[config.mk]
export PLATFORM = asap7
export DESIGN_NAME = lcd_writer_flat
export DESIGN_NICKNAME = d
export VERILOG_FILES = /design/src/rtl/lcd_writer_if.sv /design/src/rtl/lcd_writer.sv /design/src/flat_wrapper.sv
export SDC_FILE = /design/constraint.sdc
export NUM_CORES = 1
export LEC_CHECK = 0
export ABC_AREA = 0
export BUFFER_PORTS_ARGS = -buffer_cell BUFx4_ASAP7_75t_R
export CAP_MARGIN = 20
export CORE_MARGIN = 2
export CORE_UTILIZATION = 55
export CORNER = TC
export CTS_CLUSTER_DIAMETER = 5
export CTS_CLUSTER_SIZE = 16
export DETAILED_ROUTE_END_ITERATION = 10
export GPL_ROUTABILITY_DRIVEN = 0
export PLACE_DENSITY = 0.85
export RECOVER_POWER = 100
export SLEW_MARGIN = 0
export SYNTH_ARGS = -nofsm -noshare
export SYNTH_HDL_FRONTEND = slang
export SYNTH_SLANG_ARGS = --single-unit
[constraint.sdc]
# times in ps, capacitances in fF
create_clock -name clk -period 700 [get_ports clk]
set_input_delay 70 -clock clk [delete_from_list [all_inputs] [get_ports clk]]
set_output_delay 70 -clock clk [all_outputs]
set_load 5 [all_outputs]
[src/rtl/lcd_writer_if.sv]
// Signal bundle between the LCD writer, the upstream character formatter and the HD44780 pins.
interface lcd_writer_if;
    logic [7:0] char_in;
    logic [4:0] index;
    logic       lcd_e;
    logic       lcd_rs;
    logic       lcd_rw;
    logic [7:0] lcd_data;
    logic       frame_done;

    modport master (
        input  char_in,
        output index, lcd_e, lcd_rs, lcd_rw, lcd_data, frame_done
    );

    modport slave (
        output char_in,
        input  index, lcd_e, lcd_rs, lcd_rw, lcd_data, frame_done
    );
endinterface

[src/rtl/lcd_writer.sv]
// HD44780 2x16 refresh engine: power-up wait, init commands, then continuously
// rewrites both lines from the formatter, one bus write per step of TICK_DIV clocks.
module lcd_writer #(
    parameter int TICK_DIV      = 50000,
    parameter int POWERUP_STEPS = 40,
    parameter int CLEAR_STEPS   = 2
) (
    input  logic          clk,
    input  logic          rst,
    lcd_writer_if.master  bus
);
    localparam int PW = (TICK_DIV > 1) ? $clog2(TICK_DIV) : 1;
    localparam logic [PW-1:0] PCNT_LAST = PW'(TICK_DIV - 1);
    localparam logic [PW-1:0] PCNT_HALF = PW'(TICK_DIV / 2);
    localparam logic [15:0]   PWR_LAST  = 16'(POWERUP_STEPS - 1);
    localparam logic [15:0]   CLR_LAST  = 16'(CLEAR_STEPS - 1);
    localparam logic [15:0]   INIT_LAST = 16'd3;
    localparam logic [15:0]   LINE_LAST = 16'd15;

    typedef enum logic [2:0] {
        PWR_WAIT = 3'd0,
        INIT     = 3'd1,
        CLR_WAIT = 3'd2,
        ADDR1    = 3'd3,
        DATA1    = 3'd4,
        ADDR2    = 3'd5,
        DATA2    = 3'd6
    } state_t;

    // Function set 8-bit/2-line, display on, entry increment, clear.
    function automatic logic [7:0] init_cmd(input logic [1:0] n);
        case (n)
            2'd0:    init_cmd = 8'h38;
            2'd1:    init_cmd = 8'h0C;
            2'd2:    init_cmd = 8'h06;
            2'd3:    init_cmd = 8'h01;
            default: init_cmd = 8'h01;
        endcase
    endfunction

    state_t        state_r, state_next_s;
    logic [PW-1:0] pcnt_r, pcnt_next_s;
    logic [15:0]   scnt_r, scnt_next_s;
    logic [4:0]    index_r, index_next_s;
    logic          rs_r, rs_next_s;
    logic [7:0]    data_r, data_next_s;
    logic          lcd_e_r, lcd_e_next_s;
    logic          frame_done_r, frame_done_next_s;
    logic          boundary_s;
    logic          write_state_s;

    // Step timer, strobe shaping and the step-boundary sequencer.
    always_comb begin
        state_next_s      = state_r;
        scnt_next_s       = scnt_r;
        index_next_s      = index_r;
        rs_next_s         = rs_r;
        data_next_s       = data_r;
        frame_done_next_s = 1'b0;
        boundary_s        = (pcnt_r == PCNT_LAST);
        pcnt_next_s       = boundary_s ? {PW{1'b0}} : pcnt_r + PW'(1'b1);

        case (state_r)
            INIT, ADDR1, DATA1, ADDR2, DATA2: write_state_s = 1'b1;
            default:                          write_state_s = 1'b0;
        endcase
        // Strobe is high for the cycles where pcnt will be 1..TICK_DIV/2.
        lcd_e_next_s = write_state_s && (pcnt_r < PCNT_HALF);

        if (boundary_s) begin
            case (state_r)
                PWR_WAIT: begin
                    if (scnt_r == PWR_LAST) begin
                        state_next_s = INIT;
                        scnt_next_s  = 16'd0;
                        rs_next_s    = 1'b0;
                        data_next_s  = init_cmd(2'd0);
                    end else begin
                        scnt_next_s  = scnt_r + 16'd1;
                    end
                end
                INIT: begin
                    if (scnt_r == INIT_LAST) begin
                        state_next_s = CLR_WAIT;
                        scnt_next_s  = 16'd0;
                    end else begin
                        scnt_next_s  = scnt_r + 16'd1;
                        data_next_s  = init_cmd(scnt_next_s[1:0]);
                    end
                end
                CLR_WAIT: begin
                    if (scnt_r == CLR_LAST) begin
                        state_next_s = ADDR1;
                        scnt_next_s  = 16'd0;
                        rs_next_s    = 1'b0;
                        data_next_s  = 8'h80;
                        index_next_s = 5'd0;
                    end else begin
                        scnt_next_s  = scnt_r + 16'd1;
                    end
                end
                ADDR1, ADDR2: begin
                    state_next_s = (state_r == ADDR1) ? DATA1 : DATA2;
                    scnt_next_s  = 16'd0;
                    rs_next_s    = 1'b1;
                    data_next_s  = bus.char_in;
                    index_next_s = index_r + 5'd1;
                end
                DATA1: begin
                    if (scnt_r == LINE_LAST) begin
                        state_next_s = ADDR2;
                        scnt_next_s  = 16'd0;
                        rs_next_s    = 1'b0;
                        data_next_s  = 8'hC0;
                        index_next_s = 5'd16;
                    end else begin
                        scnt_next_s  = scnt_r + 16'd1;
                        data_next_s  = bus.char_in;
                        index_next_s = index_r + 5'd1;
                    end
                end
                DATA2: begin
                    if (scnt_r == LINE_LAST) begin
                        state_next_s      = ADDR1;
                        scnt_next_s       = 16'd0;
                        rs_next_s         = 1'b0;
                        data_next_s       = 8'h80;
                        index_next_s      = 5'd0;
                        frame_done_next_s = 1'b1;
                    end else begin
                        scnt_next_s  = scnt_r + 16'd1;
                        data_next_s  = bus.char_in;
                        index_next_s = index_r + 5'd1;
                    end
                end
                default: begin
                    state_next_s = PWR_WAIT;
                    scnt_next_s  = 16'd0;
                end
            endcase
        end else begin
            state_next_s = state_r;
        end
    end

    // State and output registers with synchronous reset.
    always_ff @(posedge clk) begin
        if (rst) begin
            state_r      <= PWR_WAIT;
            pcnt_r       <= {PW{1'b0}};
            scnt_r       <= 16'd0;
            index_r      <= 5'd0;
            rs_r         <= 1'b0;
            data_r       <= 8'h00;
            lcd_e_r      <= 1'b0;
            frame_done_r <= 1'b0;
        end else begin
            state_r      <= state_next_s;
            pcnt_r       <= pcnt_next_s;
            scnt_r       <= scnt_next_s;
            index_r      <= index_next_s;
            rs_r         <= rs_next_s;
            data_r       <= data_next_s;
            lcd_e_r      <= lcd_e_next_s;
            frame_done_r <= frame_done_next_s;
        end
    end

    assign bus.index      = index_r;
    assign bus.lcd_e      = lcd_e_r;
    assign bus.lcd_rs     = rs_r;
    assign bus.lcd_rw     = 1'b0;
    assign bus.lcd_data   = data_r;
    assign bus.frame_done = frame_done_r;
endmodule

[src/flat_wrapper.sv]
// flat-port wrapper written by rule: the top's interface ports become plain ports
module lcd_writer_flat 
#(
    parameter int TICK_DIV      = 50000,
    parameter int POWERUP_STEPS = 40,
    parameter int CLEAR_STEPS   = 2
)
  (clk, rst, bus_char_in, bus_index, bus_lcd_e, bus_lcd_rs, bus_lcd_rw, bus_lcd_data, bus_frame_done);
  lcd_writer_if bus_i ();
  input  logic clk;
  input  logic rst;
  input wire logic [$bits(bus_i.char_in)-1:0] bus_char_in;
  output wire logic [$bits(bus_i.index)-1:0] bus_index;
  output wire logic [$bits(bus_i.lcd_e)-1:0] bus_lcd_e;
  output wire logic [$bits(bus_i.lcd_rs)-1:0] bus_lcd_rs;
  output wire logic [$bits(bus_i.lcd_rw)-1:0] bus_lcd_rw;
  output wire logic [$bits(bus_i.lcd_data)-1:0] bus_lcd_data;
  output wire logic [$bits(bus_i.frame_done)-1:0] bus_frame_done;
  assign bus_i.char_in = bus_char_in;
  assign bus_index = bus_i.index;
  assign bus_lcd_e = bus_i.lcd_e;
  assign bus_lcd_rs = bus_i.lcd_rs;
  assign bus_lcd_rw = bus_i.lcd_rw;
  assign bus_lcd_data = bus_i.lcd_data;
  assign bus_frame_done = bus_i.frame_done;
  lcd_writer #(.TICK_DIV(TICK_DIV), .POWERUP_STEPS(POWERUP_STEPS), .CLEAR_STEPS(CLEAR_STEPS)) u_core (.clk(clk), .rst(rst), .bus(bus_i));
endmodule
==> impl_metrics.csv, run 1 <==
group,metric,value,unit
die,core_area,72.3,sq um
cells_and_area,area_delta_synth_final,10.7,%
worst_setup_path,ff2ff_setup_slack,330,ps
global_routing,track_usage,0.0586,
detailed_routing,vias,3083,
placement,placed_area,45.3,sq um
yosys,synth_cell_type_count,32,
clock_network,cts-resized-gates,0,
timing,finalCritPeriodShare,0.528,
detailed_routing,route.detailed.drc,0,
detailed_routing,via_per_inst,7.36,
yosys,yosys_warnings,1,
yosys,synthArstFlopShare,0,
cells_and_area,multi_input_area,24.3,sq um
power,p_per_area,3200,nW/um^2
placement,placedCellCount,411,
cells_and_area,fill_cells,358,
die,start_util,0.580,
power,leakage,45.0,nW
detailed_routing,ant_nets,0,
yosys,yosysMostFrequentCell,"DFFHQNx1",
clock_network,clk_latency,60,ps
timing,period_minus_slack,370,ps
timing,hold_viol,0,
power,peakVddDrop,0.000983,V
global_routing,overflow,0,
cells_and_area,utilization,0.642,
cells_and_area,antenna_cells,0,
global_routing,grt_max_degree,21,
timing,tns,0,ps
clock_network,cts_sinks,51,
cells_and_area,drive_above_1_share,0.258,
yosys,synth_area_leader_cell,"DFFHQNx1",
power,finalPower,0.000148,W
job,max_cap_violations,0,
yosys,synthCells,337,
worst_setup_path,endpoint_kind,"flip-flop",
clock_network,ctsHoldBuffers,0,
yosys,syn_avg_cell_area,0.124,sq um
detailed_routing,drtIter0Drc,65,
worst_setup_path,cp_max_fo,7,
worst_setup_path,worstPathRequired,754,ps
yosys,syn_nets,347,
yosys,synth.cell_area,41.9,sq um
die,chipHeight,12.7,um
clock_network,cts_tree,"built",
yosys,synthTopCellsByCount,"51 x DFFHQNx1, 38 x INVx1, 29 x AND3x1, 26 x NAND2x1, 23 x AO21x1",
detailed_routing,wl_per_cell,1.90,um
yosys,synth.yosys.seq_area_share,0.355,
timing,maxSlewHeadroom,0.612,
timing,max_freq,2700,MHz
clock_network,clockBufferDepth,2,
clock_network,cts_root_buf,"BUFx2",
timing,maxSlewViolCount,0,
clock_network,path_clk_slew,51,ps
worst_setup_path,critPathKind,"reg2reg",
clock_network,h-tree-depth,2,
clock_network,postCtsSetupBuffers,0,
die,dieArea,162,sq um
timing,fin_skew,6.64,ps
yosys,ys_seq_elements,51,
cells_and_area,final_area,46.4,sq um
yosys,synthTopCellsByArea,"DFFHQNx1 35%, AND3x1 6.0%, NAND2x1 5.4%, AO21x1 4.8%, INVx1 4.0%",
worst_setup_path,cp.arrival,423,ps
timing,rsz0062_at_grt,"false",
hold_path,hold_path_class,"in2reg",
cells_and_area,nets,366,
detailed_routing,wirelength,797,um
cells_and_area,seqCellArea,14.9,sq um
worst_setup_path,start_kind,"flip-flop",
placement,port-buffer-count,25,
clock_network,cts-buffers-inserted,5,
yosys,ys.flop_type,"DFFHQNx1",
detailed_routing,drt-pass1-iter-count,4,
yosys,synth.top_cell.area_share,0.355,
global_routing,grt_pass1_wl,1310,um
timing,worst_slew_pin_slew,124,ps
die,row_count,31,
die,io_pins,27,
placement,dpl.hpwl,606,um
status,status,"complete, no violations",
global_routing,grt_pass1_vias,2885,
timing,setup_viol,0,
cells_and_area,stdcell_count,419,
die,die_w,12.7,um
==> critical path, stage by stage, from the launching register on <==
cell	delay, ps
DFFHQNx1	80
OR4x1	54
OR5x1	62
OR4x1	63
OR4x1	50
XOR2x2	37
AND2x4	18
==> report_power, final <==
part / leakage, nW / switching [W] / internal [W]
logic: 32.6 / 0.00000378 / 0.00000345
registers: 11.2 / 0.00000120 / 0.0000863
clock network: 1.28 / 0.0000303 / 0.0000232
total: 45.0 / 0.0000353 / 0.000113
==> logic make-up after synthesis <==
kind of cell | Yosys count | share of synthesized area
AOI/OAI and AO/OA | 73 | 0.204
buffers and inverters | 51 | 0.0629
and+or+nand+nor | 152 | 0.343
other | 1 | 0.00104
DFF | 51 | 0.355
xor gates and xnor gates | 9 | 0.0344
==> metal layers <==
| metal | vias to the layer above | global-route usage | share of wire | wire, um |
|---|---|---|---|---|
| M5 | 0 | 0.00995 | 0.016 | 13 |
| M2 | 1639 | 0.131 | 0.39 | 308 |
| M3 | 193 | 0.125 | 0.51 | 405 |
| M4 | 18 | 0.0146 | 0.087 | 69 |
| M7 | - | 0 | 0 | 0 |
| M1 | 1233 | - | - | - |
| M6 | 0 | 0 | 0 | 0 |
==> through the flow <==
stage / setup slack [ps] / hold slack [ps]
after floorplan: 356 / 56.4
after global placement: 346 / 58.3
after detailed placement: 340 / 58.4
after CTS: 335 / 38.5
after global routing: 321 / 49.2
final: 330 / 48.4
==> final cells by class <==
class	instances	area share
clock inverters	2	0.00848
clock buffers	6	0.0173
repair buffers	25	0.0543
multi-input cells	234	0.524
inverters	38	0.0358
flip-flops and latches	51	0.320
tie cells	1	0.000942
well taps	62	0.0389
==> worst paths after layout <==
path	startpoint	endpoint	cells after the start
min	rst	u_core.bus.index[2]	2
max	u_core.pcnt_r[0]	u_core.scnt_r[10]	6
min reg2reg	u_core.bus.lcd_data[2]	u_core.bus.lcd_data[2]	1
max reg2reg	u_core.pcnt_r[0]	u_core.scnt_r[10]	6
==> registers in the layout, indices dropped and copies added (netlist names) <==
signal                 cells
u_core.bus.frame_done      1
u_core.bus.index           5
u_core.bus.lcd_data        8
u_core.bus.lcd_e           1
u_core.bus.lcd_rs          1
u_core.pcnt_r             16
u_core.scnt_r             16
u_core.state_r             3
==> cell usage in the layout (no fill, tap or decap), drive strengths merged <==
cell     synthesis  final
BUF             13     31
OA31             2      2
OR4             14     14
OAI21            7      7
NOR2            10     10
XOR2             7      7
AOI21           11     11
OR5             10     10
NAND3            2      2
XNOR2            2      2
CKINVDC          0      1
OA211            8      8
AND2            19     19
AOI211           9      9
AND5             5      5
AND4            11     11
INV             38     39
AO21            23     23
OA22             1      1
OA21             8      8
AND3            29     29
DFFHQN          51     51
AO32             2      2
OR2             12     12
TIELO            1      1
OAI22            2      2
NAND2           27     27
OR3             13     13
Note: power is estimated with default switching activity, not from simulation.
==> inputs of run 2 (changes only) <==
Clock period 700 ps to 380 ps, I/O delays scaled along.
==> run 2 against run 1 <==
  * Non-clock buffer count grew 11
  * Critical path depth is the same
  * Die area is the same
  * Clock-buffer cell count is the same
  * Power grew 67%
  * Via count grew 2.1%
  * Cell count grew 2.6%
  * Highest routed layer unchanged
==> impl_metrics.csv, run 2 (synthesis results as in run 1) <==
group,metric,value,unit
status,status,"complete, no violations",
power,leakage,46.3,nW
detailed_routing,drtIter0Drc,93,
clock_network,clockBufferDepth,2,
detailed_routing,via_per_inst,7.32,
worst_setup_path,cp.arrival,415,ps
power,p_switching,0.0000628,W
timing,whs,9.04,ps
cells_and_area,drive_above_1_share,0.280,
job,max_cap_violations,0,
power,p_per_area,5280,nW/um^2
global_routing,track_usage,0.0611,
power,p_sw_frac,0.253,
cells_and_area,mostFrequentLayoutCell,"DFFHQNx1",
power,peakVddDrop,0.00192,V
power,combPwrFrac,0.060,
worst_setup_path,ff2ff_setup_slack,15,ps
clock_network,h-tree-depth,2,
hold_path,hold_path_class,"in2reg",
die,chipHeight,12.7,um
timing,fin_skew,7.55,ps
clock_network,cts_sinks,51,
cells_and_area,final_area,47.0,sq um
worst_setup_path,reg2regPathDepth,6,
worst_setup_path,slowest_stage,"DFFHQNx1",
hold_path,min_path_cells,2,
power,p_clk_frac,0.293,
placement,port-buffer-count,25,
die,row_count,31,
global_routing,grt_pass1_vias,2978,
timing,tns,0,ps
global_routing,grt_max_degree,21,
placement,dpl.hpwl,626,um
timing,maxSlewHeadroom,0.725,
power,pwr-share-seq,0.647,
worst_setup_path,path_cells,"OR4x1, OR5x1, OR4x1, OR4x1, XOR2x2, AND2x4",
die,dieArea,162,sq um
global_routing,overflow,0,
detailed_routing,ant_nets,0,
worst_setup_path,cpPeakStageDelay,73,ps
power,p_int,0.000186,W
cells_and_area,mostFrequentLayoutCells,"51 x DFFHQNx1, 38 x INVx1, 29 x AND3x1, 27 x NAND2x1, 25 x BUFx4",
detailed_routing,route.detailed.drc,0,
worst_setup_path,path_delay_family,"simple AND/OR/NAND/NOR gates",
clock_network,cts_root_buf,"BUFx2",
timing,max_freq,2740,MHz
timing,worst_slew_pin_slew,88.0,ps
cells_and_area,utilization,0.650,
worst_setup_path,critPathKind,"reg2reg",
cells_and_area,area_delta_synth_final,12.1,%
detailed_routing,drt-pass1-iter-count,4,
clock_network,postCtsSetupBuffers,0,
clock_network,cts_tree,"built",
detailed_routing,vias,3148,
clock_network,cts-resized-gates,0,
worst_setup_path,worstPathRequired,430,ps
clock_network,cts-buffers-inserted,5,
worst_setup_path,path_buf_inv,0,
placement,placed_area,46.3,sq um
die,core_area,72.3,sq um
worst_setup_path,start_kind,"flip-flop",
worst_setup_path,crit_cells,6,
timing,maxSlewViolCount,0,
detailed_routing,wl_per_cell,1.89,um
die,io_pins,27,
worst_setup_path,crit_top_cell,"OR4x1",
clock_network,ctsHoldBuffers,0,
worst_setup_path,endpoint_kind,"flip-flop",
global_routing,grt_pass1_wl,1360,um
placement,place_ws,26.2,ps
die,start_util,0.580,
timing,hold_viol,0,
cells_and_area,fill_cells,388,
worst_setup_path,cp_max_fo,7,
cells_and_area,nets,377,
die,die_w,12.7,um
timing,finalCritPeriodShare,0.960,
timing,setup_viol,0,
detailed_routing,wirelength,811,um
cells_and_area,antenna_cells,0,
timing,rsz0062_at_grt,"false",
timing,period_minus_slack,365,ps
clock_network,clk_latency,61,ps
clock_network,path_clk_slew,50,ps
timing,finalWorstSetupSlack,15.2,ps
==> run 2: final timing paths <==
path / startpoint / to
max: u_core.pcnt_r[2] / u_core.scnt_r[10]
min: rst / u_core.bus.index[2]
max reg2reg: u_core.pcnt_r[2] / u_core.scnt_r[10]
min reg2reg: u_core.bus.lcd_data[2] / u_core.bus.lcd_data[2]
==> run 2: through the flow <==
stage / total power [W] / std cells
finish: 0.000248 / 430
global route: 0.000255 / 430
CTS: 0.000249 / 430
detailed placement: 0.000183 / 422
global placement: 0.000183 / 422
floorplan: 0.000179 / 337
==> run 2: area by class of cell <==
cell class / instances / area (sq um) / area share
multi-input cells: 234 / 24.3 / 0.517
well taps: 62 / 1.81 / 0.0385
tie cells: 1 / 0.0437 / 0.000931
repair buffers: 36 / 3.47 / 0.0738
inverters: 38 / 1.66 / 0.0354
clock inverters: 2 / 0.394 / 0.00837
clock buffers: 6 / 0.437 / 0.00931
flip-flops and latches: 51 / 14.9 / 0.316
==> run 2: worst reg2reg max path, delay by kind of cell (launching register included) <==
family	cells	stage delay, ps
simple gates	5	244
flops	1	73
xor+xnor	1	37
==> run 2: routing by layer <==
metal / share of wire / routed length (um) / GRT usage
M6: 0 / 0 / 0
M5: 0.021 / 17 / 0.0117
M2: 0.38 / 306 / 0.137
M3: 0.50 / 409 / 0.131
M4: 0.095 / 77 / 0.0138
M7: 0 / 0 / 0
==> run 2: power by group through the flow <==
stage                     sequential, W  clock (W)  combinational (W)
after floorplan                0.000168          0          0.0000103
after global placement         0.000168          0          0.0000148
after detailed placement       0.000168          0          0.0000150
after CTS                      0.000161  0.0000738          0.0000151
after global routing           0.000161  0.0000782          0.0000157
final                          0.000161  0.0000728          0.0000150
